--- src/rtl/apb_pkg.sv ---
// rtl/apb_pkg.sv - shared APB widths, completer FSM states and address helper
package apb_pkg;

  localparam int APB_ADDR_W = 32;
  localparam int APB_DATA_W = 32;
  localparam int APB_STRB_W = 4;

  typedef enum logic [1:0] {
    IDLE = 2'd0,
    WAIT = 2'd1,
    RESP = 2'd2
  } apb_state_e;

  // Word index inside a 256-word window; the caller range-checks the offset.
  function automatic logic [7:0] word_index(input logic [APB_ADDR_W-1:0] offset);
    return 8'(offset >> 2);
  endfunction

endpackage

--- src/rtl/apb_mem_slave_if.sv ---
// rtl/apb_mem_slave_if.sv - APB bus between the stimulus master and the memory completer
interface apb_mem_slave_if;
  import apb_pkg::*;

  logic [APB_ADDR_W-1:0] apb_addr_i;
  logic                  apb_sel_i;
  logic                  apb_enable_i;
  logic                  apb_write_i;
  logic [APB_STRB_W-1:0] apb_strb_i;
  logic [2:0]            apb_prot_i;
  logic [APB_DATA_W-1:0] apb_wdata_i;
  logic                  apb_ready_o;
  logic [APB_DATA_W-1:0] apb_rdata_o;
  logic                  apb_slverr_o;

  modport master (
    output apb_addr_i, apb_sel_i, apb_enable_i, apb_write_i,
           apb_strb_i, apb_prot_i, apb_wdata_i,
    input  apb_ready_o, apb_rdata_o, apb_slverr_o
  );

  modport slave (
    input  apb_addr_i, apb_sel_i, apb_enable_i, apb_write_i,
           apb_strb_i, apb_prot_i, apb_wdata_i,
    output apb_ready_o, apb_rdata_o, apb_slverr_o
  );

endinterface

--- src/rtl/apb_mem_slave_regbank.sv ---
// rtl/apb_mem_slave_regbank.sv - byte-strobed word storage with read-only ID in word 0
module apb_mem_slave_regbank
  import apb_pkg::*;
#(
  parameter logic [APB_DATA_W-1:0] ID        = '0,
  parameter int                    NUM_WORDS = 16
) (
  input  logic                  clk,
  input  logic                  rst_n,
  input  logic                  clk_en,
  input  logic [7:0]            rd_idx,
  output logic [APB_DATA_W-1:0] rd_data,
  input  logic                  wr_en,
  input  logic [7:0]            wr_idx,
  input  logic [APB_STRB_W-1:0] wr_strb,
  input  logic [APB_DATA_W-1:0] wr_data
);

  localparam int IDX_W = (NUM_WORDS > 1) ? $clog2(NUM_WORDS) : 1;

  logic [APB_DATA_W-1:0] mem [NUM_WORDS];
  logic                  rd_ok;
  logic                  wr_ok;

  assign rd_ok = int'(rd_idx) < NUM_WORDS;
  // Word 0 is never stored: the ID constant is muxed in on reads.
  assign wr_ok = wr_en && clk_en && (wr_idx != 8'd0) && (int'(wr_idx) < NUM_WORDS);

  always_comb begin
    rd_data = '0;
    if (rd_idx == 8'd0) begin
      rd_data = ID;
    end else if (rd_ok) begin
      rd_data = mem[rd_idx[IDX_W-1:0]];
    end
  end

  always_ff @(posedge clk or negedge rst_n) begin
    if (!rst_n) begin
      for (int i = 0; i < NUM_WORDS; i++) begin
        mem[i] <= '0;
      end
    end else if (wr_ok) begin
      for (int b = 0; b < APB_STRB_W; b++) begin
        if (wr_strb[b]) begin
          mem[wr_idx[IDX_W-1:0]][8*b +: 8] <= wr_data[8*b +: 8];
        end
      end
    end
  end

endmodule

--- src/rtl/apb_mem_slave.sv ---
// rtl/apb_mem_slave.sv - APB memory completer with wait states, SLVERR decode and transfer counter
module apb_mem_slave
  import apb_pkg::*;
#(
  parameter logic [APB_DATA_W-1:0] ID          = '0,
  parameter logic [APB_ADDR_W-1:0] BASE_ADDR   = 32'h0000_0000,
  parameter int                    NUM_WORDS   = 16,
  parameter int                    WAIT_CYCLES = 0
) (
  input  logic           apb_clk_i,
  input  logic           apb_resetn_i,
  input  logic           apb_clk_en_i,
  apb_mem_slave_if.slave apb,
  output logic [15:0]    access_cnt_o
);

  localparam logic [APB_ADDR_W-1:0] SPAN      = APB_ADDR_W'(4 * NUM_WORDS);
  localparam logic [3:0]            WAIT_LOAD = 4'(WAIT_CYCLES);

  apb_state_e state;
  apb_state_e next_state;

  logic [3:0]            wait_cnt;
  logic                  lat_write;
  logic                  lat_err;
  logic [APB_STRB_W-1:0] lat_strb;
  logic [APB_DATA_W-1:0] lat_wdata;
  logic [7:0]            lat_idx;

  logic                  ready_q;
  logic                  slverr_q;
  logic [APB_DATA_W-1:0] rdata_q;
  logic [15:0]           cnt_q;

  logic                  setup;
  logic                  access;
  logic [APB_ADDR_W-1:0] offset;
  logic [7:0]            dec_idx;
  logic                  dec_err;
  logic [7:0]            cur_idx;
  logic                  cur_err;
  logic                  cur_write;
  logic [APB_DATA_W-1:0] mem_rdata;
  logic                  commit;
  logic                  unused_prot;

  assign setup  = apb.apb_sel_i && !apb.apb_enable_i;
  assign access = apb.apb_sel_i && apb.apb_enable_i;

  // Wrapping subtraction pushes addresses below BASE_ADDR far out of range.
  assign offset  = apb.apb_addr_i - BASE_ADDR;
  assign dec_idx = word_index(offset);
  assign dec_err = (apb.apb_addr_i[1:0] != 2'b00) || (offset >= SPAN)
                || (apb.apb_write_i && (dec_idx == 8'd0));

  // With no wait states RESP is entered on the setup edge, before the latches hold the request.
  assign cur_idx   = (state == IDLE) ? dec_idx : lat_idx;
  assign cur_err   = (state == IDLE) ? dec_err : lat_err;
  assign cur_write = (state == IDLE) ? apb.apb_write_i : lat_write;

  assign commit      = (state == RESP) && access;
  assign unused_prot = ^apb.apb_prot_i;

  always_comb begin
    next_state = state;
    case (state)
      IDLE: begin
        if (setup) begin
          next_state = (WAIT_CYCLES > 0) ? WAIT : RESP;
        end
      end
      WAIT: begin
        if (!apb.apb_sel_i) begin
          next_state = IDLE;
        end else if (wait_cnt == 4'd1) begin
          next_state = RESP;
        end
      end
      RESP: begin
        if (access) begin
          next_state = IDLE;
        end
      end
      default: next_state = IDLE;
    endcase
  end

  always_ff @(posedge apb_clk_i or negedge apb_resetn_i) begin
    if (!apb_resetn_i) begin
      state <= IDLE;
    end else if (apb_clk_en_i) begin
      state <= next_state;
    end
  end

  always_ff @(posedge apb_clk_i or negedge apb_resetn_i) begin
    if (!apb_resetn_i) begin
      wait_cnt  <= '0;
      lat_write <= 1'b0;
      lat_err   <= 1'b0;
      lat_strb  <= '0;
      lat_wdata <= '0;
      lat_idx   <= '0;
    end else if (apb_clk_en_i) begin
      if ((state == IDLE) && setup) begin
        wait_cnt  <= WAIT_LOAD;
        lat_write <= apb.apb_write_i;
        lat_err   <= dec_err;
        lat_strb  <= apb.apb_strb_i;
        lat_wdata <= apb.apb_wdata_i;
        lat_idx   <= dec_idx;
      end else if (state == WAIT) begin
        wait_cnt <= wait_cnt - 4'd1;
      end
    end
  end

  always_ff @(posedge apb_clk_i or negedge apb_resetn_i) begin
    if (!apb_resetn_i) begin
      ready_q  <= 1'b0;
      slverr_q <= 1'b0;
      rdata_q  <= '0;
    end else if (apb_clk_en_i) begin
      if (next_state == RESP) begin
        if (state != RESP) begin
          ready_q  <= 1'b1;
          slverr_q <= cur_err;
          rdata_q  <= (cur_write || cur_err) ? '0 : mem_rdata;
        end
      end else begin
        ready_q  <= 1'b0;
        slverr_q <= 1'b0;
        rdata_q  <= '0;
      end
    end
  end

  always_ff @(posedge apb_clk_i or negedge apb_resetn_i) begin
    if (!apb_resetn_i) begin
      cnt_q <= '0;
    end else if (apb_clk_en_i && commit) begin
      cnt_q <= cnt_q + 16'd1;
    end
  end

  apb_mem_slave_regbank #(
    .ID        (ID),
    .NUM_WORDS (NUM_WORDS)
  ) u_regbank (
    .clk     (apb_clk_i),
    .rst_n   (apb_resetn_i),
    .clk_en  (apb_clk_en_i),
    .rd_idx  (cur_idx),
    .rd_data (mem_rdata),
    .wr_en   (commit && lat_write && !lat_err),
    .wr_idx  (lat_idx),
    .wr_strb (lat_strb),
    .wr_data (lat_wdata)
  );

  assign apb.apb_ready_o  = ready_q;
  assign apb.apb_slverr_o = slverr_q;
  assign apb.apb_rdata_o  = rdata_q;
  assign access_cnt_o     = cnt_q;

endmodule
--- src/flat_wrapper.sv ---
// flat-port wrapper written by rule: the top's interface ports become plain ports
module apb_mem_slave_flat import apb_pkg::*;
#(
  parameter logic [APB_DATA_W-1:0] ID          = '0,
  parameter logic [APB_ADDR_W-1:0] BASE_ADDR   = 32'h0000_0000,
  parameter int                    NUM_WORDS   = 16,
  parameter int                    WAIT_CYCLES = 0
)
  (apb_clk_i, apb_resetn_i, apb_clk_en_i, access_cnt_o, apb_apb_addr_i, apb_apb_sel_i, apb_apb_enable_i, apb_apb_write_i, apb_apb_strb_i, apb_apb_prot_i, apb_apb_wdata_i, apb_apb_ready_o, apb_apb_rdata_o, apb_apb_slverr_o);
  apb_mem_slave_if apb_i ();
  input  logic apb_clk_i;
  input  logic apb_resetn_i;
  input  logic apb_clk_en_i;
  output logic [15:0] access_cnt_o;
  input wire logic [$bits(apb_i.apb_addr_i)-1:0] apb_apb_addr_i;
  input wire logic [$bits(apb_i.apb_sel_i)-1:0] apb_apb_sel_i;
  input wire logic [$bits(apb_i.apb_enable_i)-1:0] apb_apb_enable_i;
  input wire logic [$bits(apb_i.apb_write_i)-1:0] apb_apb_write_i;
  input wire logic [$bits(apb_i.apb_strb_i)-1:0] apb_apb_strb_i;
  input wire logic [$bits(apb_i.apb_prot_i)-1:0] apb_apb_prot_i;
  input wire logic [$bits(apb_i.apb_wdata_i)-1:0] apb_apb_wdata_i;
  output wire logic [$bits(apb_i.apb_ready_o)-1:0] apb_apb_ready_o;
  output wire logic [$bits(apb_i.apb_rdata_o)-1:0] apb_apb_rdata_o;
  output wire logic [$bits(apb_i.apb_slverr_o)-1:0] apb_apb_slverr_o;
  assign apb_i.apb_addr_i = apb_apb_addr_i;
  assign apb_i.apb_sel_i = apb_apb_sel_i;
  assign apb_i.apb_enable_i = apb_apb_enable_i;
  assign apb_i.apb_write_i = apb_apb_write_i;
  assign apb_i.apb_strb_i = apb_apb_strb_i;
  assign apb_i.apb_prot_i = apb_apb_prot_i;
  assign apb_i.apb_wdata_i = apb_apb_wdata_i;
  assign apb_apb_ready_o = apb_i.apb_ready_o;
  assign apb_apb_rdata_o = apb_i.apb_rdata_o;
  assign apb_apb_slverr_o = apb_i.apb_slverr_o;
  apb_mem_slave #(.ID(ID), .BASE_ADDR(BASE_ADDR), .NUM_WORDS(NUM_WORDS), .WAIT_CYCLES(WAIT_CYCLES)) u_core (.apb_clk_i(apb_clk_i), .apb_resetn_i(apb_resetn_i), .apb_clk_en_i(apb_clk_en_i), .apb(apb_i), .access_cnt_o(access_cnt_o));
endmodule
--- config.mk ---
export PLATFORM = ihp-sg13g2
export DESIGN_NAME = apb_mem_slave_flat
export DESIGN_NICKNAME = d
export VERILOG_FILES = /design/src/rtl/apb_pkg.sv /design/src/rtl/apb_mem_slave_if.sv /design/src/rtl/apb_mem_slave_regbank.sv /design/src/rtl/apb_mem_slave.sv /design/src/flat_wrapper.sv
export SDC_FILE = /design/constraint.sdc
export NUM_CORES = 1
export LEC_CHECK = 0
export BUFFER_PORTS_ARGS = -buffer_cell sg13g2_buf_1
export CAP_MARGIN = 10
export CORE_ASPECT_RATIO = 1.2
export CORE_MARGIN = 24
export CORE_UTILIZATION = 65
export DETAILED_ROUTE_END_ITERATION = 16
export GPL_TIMING_DRIVEN = 0
export PLACE_DENSITY = 0.88
export SLEW_MARGIN = 20
export SYNTH_ARGS = -nofsm -noshare
export SYNTH_HDL_FRONTEND = slang
export SYNTH_SLANG_ARGS = --single-unit
--- constraint.sdc ---
create_clock -name apb_clk_i -period 5.4 [get_ports apb_clk_i]
set_clock_uncertainty 0.15 [all_clocks]
set_input_delay 1.08 -clock apb_clk_i [delete_from_list [all_inputs] [get_ports apb_clk_i]]
set_output_delay 1.08 -clock apb_clk_i [all_outputs]
set_load 0.1 [all_outputs]
==> qor.yml, run 1 <==
status: "complete, but fails checks"
violations: "fanout limit"
critPathLaunchType: "primary input"
synth_mux_area_share_pct: 27.64
yosys.area.top_type_share_pct: 57.55
drt_iter0_drc: 1656
wirelength_um: 119300
num_antenna_cells: 0
yosysWarnings: 1
antenna_found_initial: 0
synth_compound_area_share_pct: 3.940
syn-num-nets: 2086
taps: 0
clkTransAtPathRegs_ps: 20
die_y_um: 350.4
drt-wirelength-per-cell_um: 48.99
io_buffers: 116
via_per_inst: 7.984
nets: 2507
post_cts_resized: 0
path_common_cell: "buf_1"
cpPeakStageDelay_ps: 480
synth-seq-area-share_pct: 57.55
critPathBufInv: 7
leakage_nw: 1679
cts_setup_buffers: 0
tightest_slew_ps: 613.9
ff_latch_area_sq_um: 28510
multi_input_area_sq_um: 18570
slew_viol_final: 0
fin_crit_ps: 3445
syn_avg_cell_area_sq_um: 24.66
synthFlopType: "dfrbpq_1"
power.density_nw_per_um2: 198.3
row_count: 79
maxCapViolCount: 0
ys_seq_elements: 582
routedLengthmetal2_um: 56180
grt_first_pass_wirelength_um: 171000
place_congestion: 0.5576
grt_pass1_vias: 19566
die-area_sq_um: 105100
place_hpwl_um: 84430
drtAntennaViolNets: 0
drc_errors: 0
wl_metal4_um: 13020
drv_fanout: 1
cts-root-buf: "buf_16"
grt_max_degree: 17
track_usage_pct: 14.67
cpMaxStageDelayCell: "buf_1"
worstHoldPathType: "reg -> reg"
fill_cells: 2624
dr.pass1.iters: 5
ys_top_cells_by_area: "dfrbpq_1, mux2_1, a221oi_1, mux4_1, nand2_1"
clock.fmax_mhz: 290.2
rsz0062_at_grt: "false"
pre_cts_ws_ps: 1638
die_width_um: 300.0
synth_comb_area_leader: "multiplexers"
worstSetupPathType: "in -> reg"
cp_top_family: "buffers and inverters"
place_area_sq_um: 51930
cp.required_ps: 5420
worst_ep_arrival_time_ps: 3460
setup_viol: 0
drive_above_1_share_pct: 10.30
hold_violations: 0
cp_cell_sequence: "buf_1, buf_1, mux2_1, buf_1, buf_4, buf_1, buf_8, buf_1, mux4_1, nand2_1, and4_1, a221oi_1"
cts_buffers: 90
vias: 19450
clock_latency_ps: 320
start_util_pct: 65.84
crit_path_end_kind: "flop"
yosys.area_share.simple_pct: 5.362
ys_types: 36
cp_max_fo: 8
postCtsHoldBufs: 0
syn_area_sq_um: 49540
areaGrowthSynthToFinish_pct: 13.71
pin_count: 127
grt-ovfl-total: 0
htreeDepth: 4
synth-xor-area-share_pct: 0.5274
yosys.area.top_type: "dfrbpq_1"
cts_buffer_depth: 3
fin_setup_tns_ps: 0
synthCells: 2009
ir_worst_vdd_uv: 3681
cts_sinks: 582
dr_wl_metal3_um: 50050
design_area_sq_um: 56340
fin_crit_sh_pct: 63.81
tritoncts: "done"
core_area_sq_um: 75250
rrSetupSlack_ps: 2340
fin_ws_ps: 1955
max-slew-margin-rel_pct: 75.51
layout make-up:
cell class                      count  share of cell area, %
Clock buffer                       97                  7.810
Inverter                            8                0.07729
Multi-Input combinational cell   1184                  32.96
Clock inverter                      1                0.01288
Buffer                            235                  4.299
Sequential cell                   582                  50.61
Timing Repair Buffer              329                  4.238
stage by stage:
stage / power, mW / hold slack [ps] / util (%) / instances
2_1_floorplan: 6.752 / 139.1 / - / 2009
3_3_place_gp: 7.336 / 121.8 / 66.96 / 2125
3_5_place_dp: 7.258 / 132.0 / 69.01 / 2338
4_1_cts: 11.12 / 138.4 / 74.87 / 2436
5_1_grt: 11.36 / 151.4 / 74.87 / 2436
6_report: 11.17 / 136.2 / 74.87 / 2436
layer usage:
layer | up-vias | global-route usage (%) | part of all wire (%)
Metal1 | 8613 | - | -
Metal2 | 9704 | 35.11 | 47
Metal3 | 1113 | 21.58 | 42
Metal4 | 20 | 3.743 | 11
Metal5 | - | 0 | 0.066
placed cells by master (no fill, tap or decap), types with 12 or more instances in the layout:
| cell | Yosys | routed |
|---|---|---|
| a221oi_1 | 82 | 82 |
| a22oi_1 | 53 | 53 |
| and3_1 | 19 | 19 |
| and4_1 | 15 | 15 |
| buf_1 | 117 | 446 |
| buf_16 | 1 | 98 |
| buf_2 | 58 | 58 |
| buf_4 | 43 | 43 |
| buf_8 | 16 | 16 |
| dfrbpq_1 | 582 | 582 |
| mux2_1 | 696 | 696 |
| mux4_1 | 28 | 28 |
| nand2_1 | 137 | 137 |
| nand2_2 | 14 | 14 |
| nand2b_1 | 21 | 21 |
| nor2_2 | 13 | 13 |
| o21ai_1 | 12 | 12 |
| xnor2_1 | 14 | 14 |
worst paths after layout:
path,start,cells past startpoint,endpoint
worst min register to register,u_core.access_cnt_o[12]$_DFFE_PN0P_,1,u_core.access_cnt_o[12]$_DFFE_PN0P_
worst max-delay path,apb_apb_addr_i[3],12,u_core.apb.apb_rdata_o[22]$_DFFE_PN0P_
worst min-delay path,u_core.access_cnt_o[12]$_DFFE_PN0P_,1,u_core.access_cnt_o[12]$_DFFE_PN0P_
worst max register to register,u_core.state[1]$_DFFE_PN0P_,13,u_core.apb.apb_rdata_o[22]$_DFFE_PN0P_
min in group asynchronous,apb_resetn_i,3,u_core.u_regbank.mem[255]$_DFFE_PN0P_
max in group asynchronous,apb_resetn_i,7,u_core.u_regbank.mem[476]$_DFFE_PN0P_
cells in the mapped netlist (2+ instances only):
master and n:
mux2_1 696, dfrbpq_1 582, nand2_1 137, buf_1 117, a221oi_1 82, buf_2 58, a22oi_1 53, buf_4 43
mux4_1 28, nand2b_1 21, and3_1 19, buf_8 16, and4_1 15, nand2_2 14, xnor2_1 14, nor2_2 13
o21ai_1 12, nor2_1 11, nor4_1 9, inv_1 8, nand3_1 8, nor3_1 8, and2_1 7, nand3b_1 6
nor2b_1 6, a21o_1 4, nand4_1 4, xor2_1 4, a21oi_1 3, nor3_2 3, nor4_2 2, or4_2 2
logic make-up (layout without fill, tap and decap cells):
group | after synthesis | count (layout)
buf+inv | 243 | 670
compound gates | 154 | 154
xor+xnor | 18 | 18
mux | 724 | 724
flops | 582 | 582
simple gates | 288 | 288
state kept, by name, summed over array words and instances, names as in the netlist, 2 cells and up:
signal	cells
u_core.u_regbank.mem	480
u_core.wait_cnt	4
u_core.lat_wdata	32
u_core.apb.apb_rdata_o	32
u_core.lat_strb	4
u_core.lat_idx	8
u_core.state	2
u_core.access_cnt_o	16
power by group:
part,switching (mW),internal (mW)
Combinational,0.810,0.436
Sequential,0.0283,5.98
Clock,1.31,2.61
Total,2.15,9.03
worst register-to-register path, stage delays in order, from the launching register on:
cell      delay, ps
dfrbpq_1        220
buf_16           90
buf_1           160
nor2_2          110
mux2_1          150
buf_1            90
buf_4           140
buf_1           430
buf_8           200
buf_1           480
mux4_1          390
nand2_1          70
and4_1          180
a221oi_1         50
No activity file was read; power rests on OpenSTA's default activity.
==> run 2, diff against run 1 <==
--- a/config.mk
+++ b/config.mk
@@ -9,10 +9,10 @@
 export CAP_MARGIN = 10
 export CORE_ASPECT_RATIO = 1.2
 export CORE_MARGIN = 24
-export CORE_UTILIZATION = 65
+export CORE_UTILIZATION = 54
 export DETAILED_ROUTE_END_ITERATION = 16
 export GPL_TIMING_DRIVEN = 0
-export PLACE_DENSITY = 0.88
+export PLACE_DENSITY = 0.78
 export SLEW_MARGIN = 20
 export SYNTH_ARGS = -nofsm -noshare
 export SYNTH_HDL_FRONTEND = slang
==> constraint.sdc (replaced) <==
create_clock -name apb_clk_i -period 3.1 [get_ports apb_clk_i]
set_clock_uncertainty 0.15 [all_clocks]
set_input_delay 0.62 -clock apb_clk_i [delete_from_list [all_inputs] [get_ports apb_clk_i]]
set_output_delay 0.62 -clock apb_clk_i [all_outputs]
set_load 0.1 [all_outputs]
==> qor.yml, run 2 (synthesis results as in run 1) <==
status: "complete, but fails checks"
violations: "fanout limit"
cts-root-buf: "buf_16"
largest-register: "u_core.u_regbank.mem"
pre_cts_ws_ps: -162.7
slew_viol_final: 0
clock.fmax_mhz: 331.9
tightest_slew_ps: 569.4
r2r_cells: 14
taps: 0
power.density_nw_per_um2: 345.5
largest_reg_flops: 480
via_per_inst: 7.720
track_usage_pct: 12.28
grt_first_pass_wirelength_um: 167900
tritoncts: "done"
layout_commonest_cell: "mux2_1"
cp_cell_sequence: "buf_16, buf_1, nor2_2, mux2_1, buf_4, buf_1, nor2b_1, buf_2, buf_1, buf_2, buf_1, a22oi_1, and3_1, a221oi_1"
cpPeakStageDelay_ps: 390
row_count: 87
leakage_nw: 2612
cts_buffers: 90
nets: 2507
areaGrowthSynthToFinish_pct: 13.72
rr_startpoint: "u_core.state[1]$_DFFE_PN0P_"
cp_max_fo: 8
core_area_sq_um: 90920
design_area_sq_um: 56340
critPathBufInv: 8
antenna_found_initial: 1
place_congestion: 0.4897
endpoint: "u_core.apb.apb_rdata_o[27]$_DFFE_PN0P_"
rrSetupSlack_ps: 90
drt-wirelength-per-cell_um: 48.75
cts_setup_buffers: 0
worstSetupPathType: "reg -> reg"
die-area_sq_um: 123300
cp.required_ps: 3130
grt_pass1_vias: 19096
drtAntennaViolNets: 0
timing.hold.ws_ps: 129.4
cts_buffer_depth: 3
fin_crit_sh_pct: 97.20
clock_latency_ps: 330
dr.pass1.iters: 5
cpMaxStageDelayCell: "buf_1"
grt_max_degree: 17
drive_above_1_share_pct: 10.39
path_common_cell: "buf_1"
drt_iter0_drc: 1454
die_y_um: 379.8
drc_errors: 0
final_cell_mix: "mux2_1, dfrbpq_1, buf_1"
cp_num_cells: 14
crit_path_end_kind: "flop"
place_area_sq_um: 51930
grt-ovfl-total: 0
num_antenna_cells: 0
cp_top_family: "buffers and inverters"
max-slew-margin-rel_pct: 77.29
worstReg2RegEnd: "u_core.apb.apb_rdata_o[27]$_DFFE_PN0P_"
clkTransAtPathRegs_ps: 20
io_buffers: 116
vias: 18805
fin_ws_ps: 86.83
htreeDepth: 4
critical_path.startpoint: "u_core.state[1]$_DFFE_PN0P_"
fin_crit_ps: 3013
cts_sinks: 582
rsz0062_at_grt: "false"
drv_fanout: 1
start_util_pct: 54.49
critPathLaunchType: "flop"
wirelength_um: 118700
place_hpwl_um: 87700
ir_worst_vdd_uv: 8519
die_width_um: 324.5
maxCapViolCount: 0
worstHoldPathType: "reg -> reg"
worst_ep_arrival_time_ps: 3050
setup_viol: 0
pin_count: 127
hold_violations: 0
==> run 2: layout make-up <==
class,count,area (sq um)
Clock inverter,1,7.258
Sequential cell,582,28510
Inverter,8,43.55
Fill cell,4083,34580
Clock buffer,97,4400
Multi-Input combinational cell,1184,18570
Buffer,235,2422
Timing Repair Buffer,329,2391
==> run 2: routing by layer <==
layer / GRT usage, % / share of wire, % / wire (um) / vias up
Metal4: 1.720 / 7.5 / 8874 / 30
Metal3: 18.70 / 43 / 50950 / 836
Metal1: - / - / - / 8611
Metal5: 0 / 0.18 / 218 / -
Metal2: 30.08 / 49 / 58700 / 9328
==> run 2: through the flow <==
step           total power [mW]  TNS [ps]  std cells  util (%)
2_1_floorplan             11.76         0       2009         -
3_3_place_gp              12.82  -6292570       2125     55.42
3_5_place_dp              12.68     -1453       2338     57.12
4_1_cts                   19.40         0       2436     61.96
5_1_grt                   19.81         0       2436     61.97
6_report                  19.47         0       2436     61.97
==> run 2: power by group <==
group,switching [mW],internal (mW)
combinational,1.42,0.759
clock,2.27,4.54
sequential,0.0449,10.4
==> run 2: timing repair <==
action,CTS,global route
hold buffers,0,0
resized for setup,0,2
setup endpoints to repair,0,8
==> run 2: how the worst min path moves through the flow <==
stage	from	endpoint	slack (ps)	depth (start not counted)
finish	u_core.access_cnt_o[15]$_DFFE_PN0P_	u_core.access_cnt_o[15]$_DFFE_PN0P_	130	1
global route	u_core.access_cnt_o[15]$_DFFE_PN0P_	u_core.access_cnt_o[15]$_DFFE_PN0P_	150	1
CTS	u_core.access_cnt_o[15]$_DFFE_PN0P_	u_core.access_cnt_o[15]$_DFFE_PN0P_	140	1
detailed placement	u_core.access_cnt_o[15]$_DFFE_PN0P_	u_core.access_cnt_o[15]$_DFFE_PN0P_	130	1
global placement	u_core.access_cnt_o[15]$_DFFE_PN0P_	u_core.access_cnt_o[15]$_DFFE_PN0P_	120	1
floorplan	u_core.lat_err$_DFFE_PN0P_	u_core.lat_err$_DFFE_PN0P_	140	2
